==> src/rtl/rr_arb_pkg.sv <==
// rr_arb_pkg: FSM state type and pointer wrap helper shared by rr_arb_hs.
package rr_arb_pkg;
  typedef enum logic {ST_IDLE, ST_BUSY} st_e;
  function automatic int ptr_inc(input int p, input int n);
    return (p + 1 >= n) ? 0 : p + 1;
  endfunction
endpackage

==> src/rtl/rr_pick.sv <==
// rr_pick: combinational find-first-set over req, searching upward from ptr with wrap.
module rr_pick #(
  parameter int REQCNT   = 5,
  parameter int REQWIDTH = $clog2(REQCNT)
) (
  input  logic [REQCNT-1:0]   req,
  input  logic [REQWIDTH-1:0] ptr,
  output logic [REQWIDTH-1:0] idx,
  output logic                found
);
  logic [REQWIDTH:0]   s;
  logic [REQWIDTH-1:0] j;
  // Scanning downward lets the lowest rotated offset win.
  always_comb begin
    idx   = '0;
    found = 1'b0;
    s     = '0;
    j     = '0;
    for (int k = REQCNT - 1; k >= 0; k--) begin
      s = {1'b0, ptr} + (REQWIDTH + 1)'(k);
      j = (s >= (REQWIDTH + 1)'(REQCNT)) ? REQWIDTH'(s - (REQWIDTH + 1)'(REQCNT)) : REQWIDTH'(s);
      if (req[j]) begin
        idx   = j;
        found = 1'b1;
      end
    end
  end
endmodule

==> src/rtl/rr_arb_hs.sv <==
// rr_arb_hs: round-robin arbiter holding each grant for a whole handshake transaction.
// RR_ARB_WEIGHT_EN adds per-requester weighted credit (back-to-back regrants).
module rr_arb_hs
  import rr_arb_pkg::*;
#(
  parameter int REQCNT   = 5,
  parameter int REQWIDTH = $clog2(REQCNT),
  parameter int WGTW     = 4
) (
  input  logic                   clk_i,
  input  logic                   rst_i,
  input  logic [REQCNT-1:0]      req_i,
  input  logic [REQCNT-1:0]      last_i,
  input  logic [REQCNT*WGTW-1:0] weight_i,
  input  logic                   gnt_rdy_i,
  output logic [REQCNT-1:0]      gnt_o,
  output logic [REQWIDTH-1:0]    gnt_num_o,
  output logic                   gnt_val_o
);
  st_e                 state;
  logic [REQWIDTH-1:0] ptr, pidx, sel, nxt;
  logic                found, take, regrant, again, fin, fin_n;
  rr_pick #(.REQCNT(REQCNT), .REQWIDTH(REQWIDTH)) u_pick (
    .req  (req_i),
    .ptr  (ptr),
    .idx  (pidx),
    .found(found)
  );
  assign fin_n = gnt_rdy_i && req_i[gnt_num_o] && last_i[gnt_num_o];
  assign fin   = fin_n || !req_i[gnt_num_o];
  assign nxt   = REQWIDTH'(ptr_inc(int'(gnt_num_o), REQCNT));
`ifdef RR_ARB_WEIGHT_EN
  logic [WGTW-1:0] credit, wload;
  logic [WGTW-1:0] wgt [REQCNT];
  logic            hold;
  for (genvar i = 0; i < REQCNT; i++) begin : g_w
    assign wgt[i] = weight_i[i*WGTW +: WGTW];
  end
  assign wload   = (wgt[pidx] == '0) ? WGTW'(1) : wgt[pidx];
  assign regrant = hold && req_i[gnt_num_o];
  assign again   = fin_n && credit > WGTW'(1);
`else
  logic unused_weight;
  assign unused_weight = ^weight_i;
  assign regrant       = 1'b0;
  assign again         = 1'b0;
`endif
  assign take = regrant || found;
  assign sel  = regrant ? gnt_num_o : pidx;
  always_ff @(posedge clk_i or posedge rst_i) begin
    if (rst_i) begin
      state     <= ST_IDLE;
      ptr       <= '0;
      gnt_num_o <= '0;
      gnt_val_o <= 1'b0;
      gnt_o     <= '0;
`ifdef RR_ARB_WEIGHT_EN
      credit    <= '0;
      hold      <= 1'b0;
`endif
    end else if (state == ST_IDLE) begin
      if (take) begin
        state     <= ST_BUSY;
        gnt_num_o <= sel;
        gnt_val_o <= 1'b1;
        gnt_o     <= REQCNT'(1) << sel;
      end
`ifdef RR_ARB_WEIGHT_EN
      hold <= 1'b0;
      if (found && !regrant) credit <= wload;
`endif
    end else if (fin) begin
      state     <= ST_IDLE;
      gnt_val_o <= 1'b0;
      gnt_o     <= '0;
      if (!again) ptr <= nxt;
`ifdef RR_ARB_WEIGHT_EN
      hold <= again;
      if (again) credit <= credit - WGTW'(1);
`endif
    end
  end
endmodule

==> config.mk <==
export PLATFORM = asap7
export DESIGN_NAME = rr_arb_hs
export DESIGN_NICKNAME = d
export VERILOG_FILES = /design/src/rtl/rr_arb_pkg.sv /design/src/rtl/rr_pick.sv /design/src/rtl/rr_arb_hs.sv
export SDC_FILE = /design/constraint.sdc
export NUM_CORES = 1
export LEC_CHECK = 0
export ABC_AREA = 1
export BUFFER_PORTS_ARGS = -buffer_cell BUFx4_ASAP7_75t_R
export CAP_MARGIN = 10
export CORE_ASPECT_RATIO = 1.25
export CORE_MARGIN = 1
export CORE_UTILIZATION = 55
export CORNER = BC
export DETAILED_ROUTE_END_ITERATION = 8
export MAX_ROUTING_LAYER = M5
export PLACE_DENSITY_LB_ADDON = 0.3
export SLEW_MARGIN = 0
export SYNTH_ARGS = -nofsm -noshare
export SYNTH_HDL_FRONTEND = slang
export SYNTH_SLANG_ARGS = --single-unit
==> constraint.sdc <==
# times in ps, capacitances in fF
create_clock -name clk_i -period 380 [get_ports clk_i]
set_input_delay 76 -clock clk_i [delete_from_list [all_inputs] [get_ports clk_i]]
set_output_delay 76 -clock clk_i [all_outputs]
set_load 2 [all_outputs]
Yosys cells after proc, flatten, opt, wreduce, memory -nomap -nowiden
Index checks and enable logic that the tools add are counted.
{"block": "word_totals", "ff_bits": 13, "inputBits": 33, "out_inout_bits": 9, "elab_cells": 77}
{"block": "classes", "n_addsub": 10, "n_lt_le_gt_ge": 12, "eq_ne": 1, "shifts": 1, "muxes": 39, "n_bitwise": 1, "n_reduce_logical": 8}
{"operator": "3-bit two-way mux", "n": 11}
{"operator": "3-bit by 4-bit < comparator with 1-bit output, second input constant", "n": 6}
{"operator": "1-bit binary-select mux with 3-bit select", "n": 7}
{"operator": "4-bit by 3-bit >= comparator with 1-bit output, second input constant", "n": 5}
{"operator": "1-bit two-way mux", "n": 18}
{"operator": "5-bit two-way mux", "n": 3}
{"operator": "3-bit subtractor, second input constant", "n": 5}
{"operator": "3-bit by 1-bit adder with 4-bit output, second input constant", "n": 2}
{"operator": "3-bit by 2-bit adder with 4-bit output, second input constant", "n": 2}
{"operator": "2-bit AND reduction", "n": 3}
{"operator": "1-bit by 3-bit << shifter with 5-bit output, first input constant", "n": 1}
{"operator": "3-bit by 3-bit adder with 4-bit output, second input constant", "n": 1}
{"operator": "3-bit >= comparator, second input constant", "n": 1}
{"operator": "1-bit logical AND", "n": 2}
{"operator": "2-bit by 1-bit inequality test with 1-bit output, second input constant", "n": 1}
{"operator": "2-bit nonzero test", "n": 1}
{"operator": "1-bit logical NOT", "n": 1}
{"operator": "1-bit logical OR", "n": 1}
{"operator": "1-bit inverter", "n": 1}

Logic depth before layout (Yosys ltp)
Gate-level depths: netlist (run 1).
{"block": "logic_depth", "depth_word": 13, "ltp_mapped": 14, "mapped_depth_nobuf": 13}

By module
A second synthesis (run 1) with hierarchy kept.
{"block": "hier_totals", "cells_unflattened": 233, "area_unflattened_um2": 25.559}
{"mod": "rr_arb_hs", "instances": 1, "cells_per_inst": 113, "area_per_inst_um2": 14.113}
{"mod": "rr_pick", "instances": 1, "cells_per_inst": 120, "area_per_inst_um2": 11.445}

Worst setup path after synthesis (run 1)
No wires, ideal clock.
{"block": "synth_timing", "kind": "register to register", "start": "register ptr[0]", "end": "register gnt_o[0]", "arrival_ps": 253.4, "required_time_ps": 364.8, "setup_slack_ps": 111.4, "stages_incl_launch_ff": 12, "path_buffers": 1, "period_less_slack_ps": 268.6, "cell_sequence": "DFFASRHQNx1 BUFx12f XOR2x1 OAI21x1 OAI21x1 NAND2x1 AOI21x1 NAND3x1 OAI21x1 INVx4 OAI21x1 OAI21x1"}
{"block": "synth_between", "elab_chain_len": 13, "elab_cells_between_ends": 44, "classes_between": "add/sub (9); order compare (5); shift (1); mux (27); reduce/logical (2)"}
{"element": "from (decl)", "line_no": "rr_arb_hs.sv:21", "rtl": "logic [REQWIDTH-1:0] ptr, pidx, sel, nxt;"}
{"element": "from (signal assigned)", "line_no": "rr_arb_hs.sv:76", "rtl": "if (!again) ptr <= nxt;"}
{"element": "3-bit by 3-bit adder with 4-bit output", "line_no": "rr_pick.sv:20", "rtl": "s = {1'b0, ptr} + (REQWIDTH + 1)'(k);"}
{"element": "4-bit by 3-bit >= comparator with 1-bit output / 3-bit subtractor (equally long branches)", "line_no": "rr_pick.sv:21", "rtl": "j = (s >= (REQWIDTH + 1)'(REQCNT)) ? REQWIDTH'(s - (REQWIDTH + 1)'(REQCNT)) : REQWIDTH'(s);"}
{"element": "3-bit two-way mux", "line_no": "rr_pick.sv:21"}
{"element": "1-bit binary-select mux with 3-bit select", "line_no": "rr_pick.sv:22", "rtl": "if (req[j]) begin"}
{"element": "1-bit two-way mux (not written as such)", "line_no": "rr_pick.sv:22"}
{"element": "3-bit two-way mux (5 in series)", "line_no": "rr_pick.sv:22"}
{"element": "1-bit by 3-bit << shifter with 5-bit output", "line_no": "rr_arb_hs.sv:66", "rtl": "gnt_o <= REQCNT'(1) << sel;"}
{"element": "5-bit two-way mux", "line_no": "rr_arb_hs.sv:62", "rtl": "if (take) begin"}
{"element": "5-bit two-way mux", "line_no": "rr_arb_hs.sv:61", "rtl": "end else if (state == ST_IDLE) begin"}
{"element": "to (signal assigned)", "line_no": "rr_arb_hs.sv:66"}
{"element": "to (decl)", "line_no": "rr_arb_hs.sv:16", "rtl": "output logic [REQCNT-1:0] gnt_o,"}
Several ways; a longest one is shown, not always the timed one. The select of a mux whose other input is x is not followed.
A chain may end at the register's enable or synchronous reset.

Final worst setup path (run 1)
{"block": "layout_timing", "start": "register ptr[2]", "end": "register gnt_o[1]"}
Same word-level chain as after synthesis.

==> summary.md, run 1 <==
| Metric | Value |
|---|---|
| Diode count | `0` |
| DP Wirelength | `396.6 um` |
| Global-route wire length before repair | `~780 um` |
| PostCTS Resize Cnt | `0` |
| Max-cap viol count | `0` |
| Worst r2r dst | `gnt_o[1]` |
| Post-Synthesis Cells | `217` |
| Routed wire length | `~460 um` |
| Seq/Total Area, Yosys | `0.2039` |
| Area of the multi-input gates | `roughly 16 um^2` |
| Max Slew Vio Count | `0` |
| RSZ-0062 raised after global routing | `false` |
| Vias per inst | `5.997` |
| Initial Util | `0.5634` |
| Hold Path Class | `flip-flop to flip-flop` |
| Crit Path Category | `flip-flop to flip-flop` |
| Placer Congestion | `0.5420` |
| Critical path required time | `between 300 and 400 ps` |
| Post-placement cell count | `~300` |
| Critical Path End | `gnt_o[1]` |
| Buffers added on ports | `21` |
| Tcrit/Tclk final | `0.8404` |
| CTS Buf Count | `3` |
| Crit path from | `ptr[2]` |
| Most frequent cells in the layout | `INVx1, OAI21x1, NAND2x1` |
| CTS Buffer Depth | `2` |
| WP data arrival | `between 300 and 400 ps` |
| Yosys warns | `1` |
| Vert. Die Dim | `about 9.4 um` |
| Clock-pin slew on the worst setup and hold paths | `20 ps` |
| Largest net degree at the start of global routing | `14` |
| Syn Area/Cell | `0.1114 um^2` |
| FF+latch area | `4.928 um^2` |
| Non-filler cells, final | `between 300 and 400` |
| CP Capture Type | `flip-flop` |
| Rows | `27` |
| Io pins | `between 40 and 50` |
| Final setup fails | `0` |
| Worst skew pair latency | `~32 ps` |
| GRT Util Overall | `0.1065` |
| Yosys cell types | `27` |
| Vias in the first global route | `1788` |
| Commonest non-fill, non-tap cell in the layout | `INVx1` |
| Total clock sinks | `13` |
| Grt total ovfl | `0` |
| Max FO, Critical Path | `12` |
| Remaining antenna violation count | `0` |
| Most frequent CP cell | `OAI21x1` |
| Fill count | `about 260` |
| Post-CTS Setup Repair Bufs | `0` |
| Post-route DRC | `0` |
| Die Footprint | `74.62 um^2` |
| Hold buffer count at cts | `0` |
| Outcome | `complete, no violations` |
| Setup TNS | `0 ps` |
| Root Driver | `BUFx2` |
| Max-slew headroom | `0.7157` |
| Clock period minus worst slack | `319.3 ps` |
| H-tree levels | `1` |
| Mapped cell area | `approximately 24 um^2` |
| Drt pass-1 iters | `2` |
| Initial drt markers | `8` |
| DIE WIDTH | `approximately 7.9 um` |
| Critical Path, Cell by Cell | `XOR2x1 > BUFx3 > INVx2 > AND3x1 > INVx1 > AND2x2 > NAND3x1 > OAI21x1 > INVx4 > OAI21x1 > OAI21x1` |
| Layout area overhead | `17.19%` |
| Drt wl/cell | `between 1 and 1.5 um` |
| CTS tree | `done` |
| Final worst clock skew | `approximately 2.5 ps` |
| Nets | `286` |
| Cell at the slowest stage of the critical path | `DFFASRHQNx1` |
| Slowest stage delay, CP | `79 ps` |
| Worst Tran Pin Value | `around 91 ps` |
| Final-report hold violation count | `0` |
| Worst reg2reg path startpoint | `ptr[2]` |
| #FFs+latches synth | `13` |
| Cells on worst reg2reg path | `11` |
| Startpoint types | `flip-flop` |
| Max Freq | `about 3.1 GHz` |
| Vias | `roughly 1800` |
| R2R Setup Slk | `~60 ps` |
| Layout cell share with drive strength beyond 1 | `0.2103` |
| Core Box Area | `~43 um^2` |
## critical path, delay by kind of cell, from the launching register on
family | cells | cell delay (ps)
simple gates | 3 | 56
xor+xnor | 1 | 30
flops | 1 | 79
compound gates | 3 | 62
buf+inv | 4 | 73
## logic make-up after synthesis
logic type | count (synthesis) | share of synthesized area
AOI/OAI and AO/OA | 76 | 0.3474
and+or+nand+nor | 73 | 0.2967
buffers and inverters | 50 | 0.1218
DFF | 13 | 0.2039
xor gates and xnor gates | 4 | 0.02835
other | 1 | 0.001809
## area by class of cell
class                   count  share of cell area
clock buffers               4             0.01595
tie cells                  13             0.02007
repair buffers             25             0.08801
well taps                  54             0.05558
multi-input cells         153              0.5739
flip-flops and latches     13              0.1740
inverters                  44             0.07257
## metrics by stage
stage | utilization | instance area [um^2] | setup slack [ps] | hold slack [ps]
2_1_floorplan | - | 24.70 | 111.4 | 36.36
4_1_cts | 0.6602 | 28.33 | 60.99 | 38.90
5_1_grt | 0.6602 | 28.33 | 52.14 | 40.30
3_5_place_dp | 0.6497 | 27.88 | 63.62 | 38.90
6_report | 0.6602 | 28.33 | 60.65 | 39.01
3_3_place_gp | 0.6497 | 27.88 | 67.23 | 38.57
## synth_stat cells
cell | number | share of area
AND2x2 | 10 | 0.036
AND3x1 | 6 | 0.022
AO21x1 | 16 | 0.058
AOI21x1 | 23 | 0.11
AOI22x1 | 1 | 0.0060
BUFx12f | 1 | 0.011
BUFx2 | 1 | 0.0030
BUFx4f | 1 | 0.0048
BUFx6f | 3 | 0.018
DFFASRHQNx1 | 13 | 0.20
INVx1 | 38 | 0.069
INVx2 | 4 | 0.0097
INVx3 | 1 | 0.0030
INVx4 | 1 | 0.0036
NAND2x1 | 24 | 0.087
NAND2x2 | 2 | 0.012
NAND3x1 | 9 | 0.060
NOR2x1 | 20 | 0.072
OA21x2 | 4 | 0.017
OAI21x1 | 31 | 0.15
OAI22x1 | 1 | 0.0060
OR2x2 | 1 | 0.0036
OR4x1 | 1 | 0.0042
TIEHIx1 | 1 | 0.0018
XNOR2x1 | 1 | 0.0072
XOR2x1 | 2 | 0.014
XOR2x2 | 1 | 0.0066
## how the worst min path moves through the flow
stage               slack, ps  depth (start not counted)      from       end
detailed placement         39                          1  gnt_o[4]  gnt_o[4]
global route               40                          1  gnt_o[4]  gnt_o[4]
global placement           39                          1  gnt_o[4]  gnt_o[4]
finish                     39                          1  gnt_o[4]  gnt_o[4]
floorplan                  36                          1  gnt_o[4]  gnt_o[4]
CTS                        39                          1  gnt_o[4]  gnt_o[4]
## state kept, by name, summed over array words and instances (netlist names)
signal     count
gnt_num_o      3
gnt_o          5
state          1
gnt_val_o      1
ptr            3
## per-layer routing
metal | global-route usage | vias up | wire length (um)
M6 | - | 0 | 0
M4 | 0.01161 | 12 | 22
M2 | 0.1717 | 1019 | 159
M5 | 0.02346 | 0 | 12
M1 | - | 745 | -
M3 | 0.1849 | 59 | 261
M7 | - | - | 0
Power of run 1 is left out: the tool's default activity adds up to more than one toggle a clock period on the data nets, which glitch-free logic cannot reach.
==> run 2: changes to the inputs <==
==> constraint.sdc (replaced) <==
# times in ps, capacitances in fF
create_clock -name clk_i -period 300 [get_ports clk_i]
set_input_delay 60 -clock clk_i [delete_from_list [all_inputs] [get_ports clk_i]]
set_output_delay 60 -clock clk_i [all_outputs]
set_load 2 [all_outputs]
==> summary.md, run 2 (synthesis gave the netlist of run 1 again) <==
| Metric | Value |
|---|---|
| Vias | `1853 (was 1835)` |
| Crit Path Category | `flip-flop to flip-flop (unchanged)` |
| Vias in the first global route | `1841 (was 1788)` |
| H-tree levels | `1 (unchanged)` |
| Largest net degree at the start of global routing | `14 (unchanged)` |
| Worst Tran Pin Value | `82.84 ps (was 90.98 ps)` |
| Max Slew Vio Count | `0 (unchanged)` |
| RSZ-0062 raised after global routing | `false (unchanged)` |
| Commonest non-fill, non-tap cell in the layout | `INVx1 (unchanged)` |
| Io pins | `42 (unchanged)` |
| Core Box Area | `42.91 um^2 (unchanged)` |
| CP Capture Type | `flip-flop (unchanged)` |
| Max FO, Critical Path | `9 (was 12)` |
| Most frequent cells in the layout | `INVx1, OAI21x1, NAND2x1 (unchanged)` |
| Placed inst area | `28.34 um^2 (was 27.88 um^2)` |
| Vert. Die Dim | `9.411 um (unchanged)` |
| Rows | `27 (unchanged)` |
| Clock-pin slew on the worst setup and hold paths | `19 ps (was 20 ps)` |
| GRT Util Overall | `0.1068 (was 0.1065)` |
| Worst skew pair latency | `31 ps (was 32 ps)` |
| Tcrit/Tclk final | `0.9601 (was 0.8404)` |
| Hold Path Class | `flip-flop to flip-flop (unchanged)` |
| Root Driver | `BUFx2 (unchanged)` |
| Max Freq | `3.472 GHz (was 3.131 GHz)` |
| Critical path required time | `319 ps (was 399 ps)` |
| Nets | `290 (was 286)` |
| Clock period minus worst slack | `288.0 ps (was 319.3 ps)` |
| Max-cap viol count | `0 (unchanged)` |
| PostCTS Resize Cnt | `0 (unchanged)` |
| Placer Congestion | `0.5506 (was 0.5420)` |
| Post-placement cell count | `306 (was 302)` |
| Diode count | `0 (unchanged)` |
| Drt pass-1 iters | `2 (unchanged)` |
| Global-route wire length before repair | `790 um (was 778 um)` |
| Total clock sinks | `13 (unchanged)` |
| M3 WL | `254 um (was 261 um)` |
| Final instance area | `28.80 um^2 (was 28.33 um^2)` |
| Largest Register | `gnt_o (unchanged)` |
| Initial drt markers | `36 (was 8)` |
| Layout area overhead | `19.12% (was 17.19%)` |
| Die Footprint | `74.62 um^2 (unchanged)` |
| Regs by FF count | `gnt_o: 5 flops, gnt_num_o: 3 flops, ptr: 3 flops (unchanged)` |
| Grt total ovfl | `0 (unchanged)` |
| Drt wl/cell | `1.455 um (was 1.490 um)` |
| Buffers added on ports | `21 (unchanged)` |
| Final worst clock skew | `1.894 ps (was 2.527 ps)` |
| Post-route DRC | `0 (unchanged)` |
| CTS Buf Count | `3 (unchanged)` |
| Final-report hold violation count | `0 (unchanged)` |
| Vias per inst | `5.977 (was 5.997)` |
| Final setup fails | `0 (unchanged)` |
| M2 WL | `162 um (was 159 um)` |
| Hold buffer count at cts | `0 (unchanged)` |
| Initial Util | `0.5634 (unchanged)` |
| Max reg flops | `5 (unchanged)` |
| Final hold slack | `39.33 ps (was 39.01 ps)` |
| Outcome | `complete, no violations (unchanged)` |
| Setup TNS | `0 ps (unchanged)` |
| DP Wirelength | `389.2 um (was 396.6 um)` |
| CTS tree | `done (unchanged)` |
| DIE WIDTH | `7.929 um (unchanged)` |
| CTS Buffer Depth | `2 (unchanged)` |
| Layout cell share with drive strength beyond 1 | `0.2227 (was 0.2103)` |
| Startpoint types | `flip-flop (unchanged)` |
| M4 Wirelength | `23 um (was 22 um)` |
| WP data arrival | `307 ps (was 338 ps)` |
| Max-slew headroom | `0.7411 (was 0.7157)` |
| Routed wire length | `451 um (was 456 um)` |
| Remaining antenna violation count | `0 (unchanged)` |
| Non-filler cells, final | `310 (was 306)` |
| Post-CTS Setup Repair Bufs | `0 (unchanged)` |
[run 2: cell types whose count changed in the layout (fill, tap and decap cells not counted)]
cell    previous run  this run
BUFx3              4         6
BUFx6f             0         2
[run 2: worst max-delay path, cell delays in order, from the launching register on]
cell and delay [ps]:
DFFASRHQNx1 58, BUFx3 28, NAND2x1 17, OAI21x1 24, INVx3 14, OAI21x1 10, NAND2x1 10, AOI21x1 15
NAND3x1 15, OAI21x1 33, INVx4 20, OAI21x1 16, OAI21x1 12
[run 2: path summary, 6_finish.rpt]
kind | start | endpoint | slack, ps | cells after the start
setup / recovery | ptr[2] | gnt_o[0] | 12 | 12
hold / removal | gnt_o[4] | gnt_o[4] | 39 | 1
setup reg to reg | ptr[2] | gnt_o[0] | 12 | 12
hold reg to reg | gnt_o[4] | gnt_o[4] | 39 | 1
max in group asynchronous | rst_i | gnt_o[1] | 236 | 2
min in group asynchronous | rst_i | ptr[1] | 48 | 2
[run 2: layout make-up]
cell class	instances	area, um^2
Timing Repair Buffer	29	2.960
Tie cell	13	0.5686
Tap cell	54	1.575
Inverter	44	2.056
Clock buffer	4	0.4520
Sequential cell	13	4.928
Multi-Input combinational cell	153	16.26
Fill cell	248	14.11
[run 2: stage by stage]
step	worst slack, ps	util
after floorplan	31.42	-
after global placement	17.60	0.6606
after detailed placement	15.67	0.6606
after CTS	12.44	0.6711
after global routing	1.135	0.6711
final	11.96	0.6711
[run 2: per-layer routing]
layer,track usage,vias up,part of all wire
M2,0.1726,1012,0.36
M5,0.02059,0,0.024
M6,-,0,0
M3,0.1862,75,0.56
M4,0.01278,13,0.051
M7,-,-,0
M1,-,753,-
Power of run 2 is left out for the same reason.
==> run 3: changes to the inputs <==
--- a/config.mk
+++ b/config.mk
@@ -9,12 +9,12 @@
 export BUFFER_PORTS_ARGS = -buffer_cell BUFx4_ASAP7_75t_R
 export CAP_MARGIN = 10
 export CORE_ASPECT_RATIO = 1.25
-export CORE_MARGIN = 1
+export CORE_MARGIN = 0.75
 export CORE_UTILIZATION = 55
 export CORNER = BC
 export DETAILED_ROUTE_END_ITERATION = 8
 export MAX_ROUTING_LAYER = M5
-export PLACE_DENSITY_LB_ADDON = 0.3
+export PLACE_DENSITY = 0.82
 export SLEW_MARGIN = 0
 export SYNTH_ARGS = -nofsm -noshare
 export SYNTH_HDL_FRONTEND = slang
==> summary.md, run 3 (synthesis gave the netlist of run 1 again) <==
| Metric | Value |
|---|---|
| Vias in the first global route | `1697 (was 1841)` |
| Max FO, Critical Path | `8 (was 9)` |
| Fill count | `223 (was 248)` |
| Final worst clock skew | `1.828 ps (was 1.894 ps)` |
| Final-report hold violation count | `0 (unchanged)` |
| Global-route wire length before repair | `736 um (was 790 um)` |
| Family with the most delay on the worst path | `compound AO/OA/AOI/OAI gates (unchanged)` |
| Clock period minus worst slack | `276.7 ps (was 288.0 ps)` |
| Clock-pin slew on the worst setup and hold paths | `19 ps (about the same)` |
| WP data arrival | `295 ps (was 307 ps)` |
| Root Driver | `BUFx2 (unchanged)` |
| Remaining antenna violation count | `0 (unchanged)` |
| CTS tree | `done (unchanged)` |
| Max Freq | `3.614 GHz (was 3.472 GHz)` |
| Startpoint types | `flip-flop (unchanged)` |
| Critical path required time | `318 ps (was 319 ps)` |
| Crit Path Category | `flip-flop to flip-flop (unchanged)` |
| Max reg flops | `5 (unchanged)` |
| CTS Buffer Depth | `2 (unchanged)` |
| Hold buffer count at cts | `0 (unchanged)` |
| Nets | `295 (was 290)` |
| Initial drt markers | `26 (was 36)` |
| GRT Util Overall | `0.1111 (was 0.1068)` |
| Initial Util | `0.5634 (unchanged)` |
| Max Slew Vio Count | `0 (unchanged)` |
| Max-cap viol count | `0 (unchanged)` |
| Vias per inst | `5.873 (was 5.977)` |
| H-tree levels | `1 (unchanged)` |
| Grt total ovfl | `0 (unchanged)` |
| Commonest non-fill, non-tap cell in the layout | `INVx1 (unchanged)` |
| Outcome | `complete, no violations (unchanged)` |
| Rows | `27 (unchanged)` |
| Buffers added on ports | `21 (unchanged)` |
| Final setup fails | `0 (unchanged)` |
| RSZ-0062 raised after global routing | `false (unchanged)` |
| Cell at the slowest stage of the critical path | `DFFASRHQNx1 (unchanged)` |
| Vert. Die Dim | `8.911 um (was 9.411 um)` |
| CTS Buf Count | `3 (unchanged)` |
| Worst Tran Pin Value | `80.85 ps (was 82.84 ps)` |
| Slowest stage delay, CP | `53 ps (was 58 ps)` |
| Most frequent cells in the layout | `INVx1, OAI21x1, NAND2x1 (unchanged)` |
| Critical Path, Cell by Cell | `BUFx6f > INVx2 > OAI21x1 > NAND2x2 > NOR2x1 > OAI21x1 > NAND2x1 > AOI21x1 > NAND3x1 > OAI21x1 > BUFx3 > NAND3x1 > OAI21x1 (was BUFx3 > NAND2x1 > OAI21x1 > INVx3 > OAI21x1 > NAND2x1 > AOI21x1 > NAND3x1 > OAI21x1 > INVx4 > OAI21x1 > OAI21x1)` |
| Largest net degree at the start of global routing | `14 (unchanged)` |
| Die Footprint | `66.20 um^2 (was 74.62 um^2)` |
| Drt wl/cell | `1.387 um (was 1.455 um)` |
| Diode count | `0 (unchanged)` |
| Hold Path Class | `flip-flop to flip-flop (unchanged)` |
| Post-route DRC | `0 (unchanged)` |
| Drt pass-1 iters | `4 (was 2)` |
| Tcrit/Tclk final | `0.9224 (was 0.9601)` |
| Most frequent CP cell | `OAI21x1 (unchanged)` |
| Largest Register | `gnt_o (unchanged)` |
| Regs by FF count | `gnt_o: 5 flops, gnt_num_o: 3 flops, ptr: 3 flops (unchanged)` |
| Placer Congestion | `0.5467 (was 0.5506)` |
| Worst path buffer plus inverter count | `3 (unchanged)` |
| Vias | `1850 (was 1853)` |
| DIE WIDTH | `7.429 um (was 7.929 um)` |
| Layout area overhead | `20.69% (was 19.12%)` |
| Setup TNS | `0 ps (unchanged)` |
| Layout cell share with drive strength beyond 1 | `0.2375 (was 0.2227)` |
| DP Wirelength | `373.9 um (was 389.2 um)` |
| Io pins | `42 (unchanged)` |
| Total clock sinks | `13 (unchanged)` |
| Routed wire length | `437 um (was 451 um)` |
| Worst skew pair latency | `31 ps (about the same)` |
| Max-slew headroom | `0.7473 (was 0.7411)` |
| Core Box Area | `42.91 um^2 (unchanged)` |
| CP Capture Type | `flip-flop (unchanged)` |
run 3: through the flow:
stage | instances | setup WS [ps] | util | area (um^2) | hold slack (ps)
after CTS | 309 | 9.501 | 0.6677 | 28.65 | 38.22
after detailed placement | 304 | 1.637 | 0.6538 | 28.05 | 38.18
after global placement | 304 | 3.806 | 0.6538 | 28.05 | 37.54
after floorplan | 229 | 31.42 | - | 24.70 | 36.36
after global routing | 315 | 11.18 | 0.6799 | 29.17 | 40.04
final | 315 | 23.28 | 0.6799 | 29.17 | 37.90
run 3: metal layers:
layer	wire, um	GRT usage	up-vias	part of all wire
M1	-	-	766	-
M2	154	0.1814	987	0.35
M3	245	0.1957	85	0.56
M4	25	0.005528	12	0.057
M5	12	0.02721	0	0.027
M6	0	-	0	0
M7	0	-	-	0
run 3: final cells by class:
type,count,area [um^2],area share
clock buffer,4,0.4520,0.01549
multi-input combinational,153,16.26,0.5572
timing repair buffer,34,3.339,0.1144
tap,54,1.575,0.05397
tie,13,0.5686,0.01949
sequential,13,4.928,0.1689
inverter,44,2.056,0.07046
run 3: final timing paths:
| kind | startpoint | end | slack, ps | depth (start not counted) |
|---|---|---|---|---|
| setup / recovery | ptr[0] | gnt_o[3] | 23 | 13 |
| hold / removal | gnt_o[4] | gnt_o[4] | 38 | 1 |
| setup reg to reg | ptr[0] | gnt_o[3] | 23 | 13 |
| hold reg to reg | gnt_o[4] | gnt_o[4] | 38 | 1 |
| max in group asynchronous | rst_i | gnt_o[2] | 236 | 2 |
| min in group asynchronous | rst_i | ptr[2] | 49 | 2 |
run 3: what timing repair did:
item                                   CTS  global route
gates resized for setup                  0             0
pin swaps                                0             1
endpoints found under the hold margin    0             0
setup endpoints to repair                1             2
setup buffers                            1             6
run 3: worst register-to-register path, delay by kind of cell (launching register included):
| family | cells | stage delay (ps) |
|---|---|---|
| AO/OA/AOI/OAI | 5 | 92 |
| buffers and inverters | 3 | 53 |
| flip-flops | 1 | 53 |
| AND/OR/NAND/NOR | 5 | 66 |
Power of run 3 is left out for the same reason.
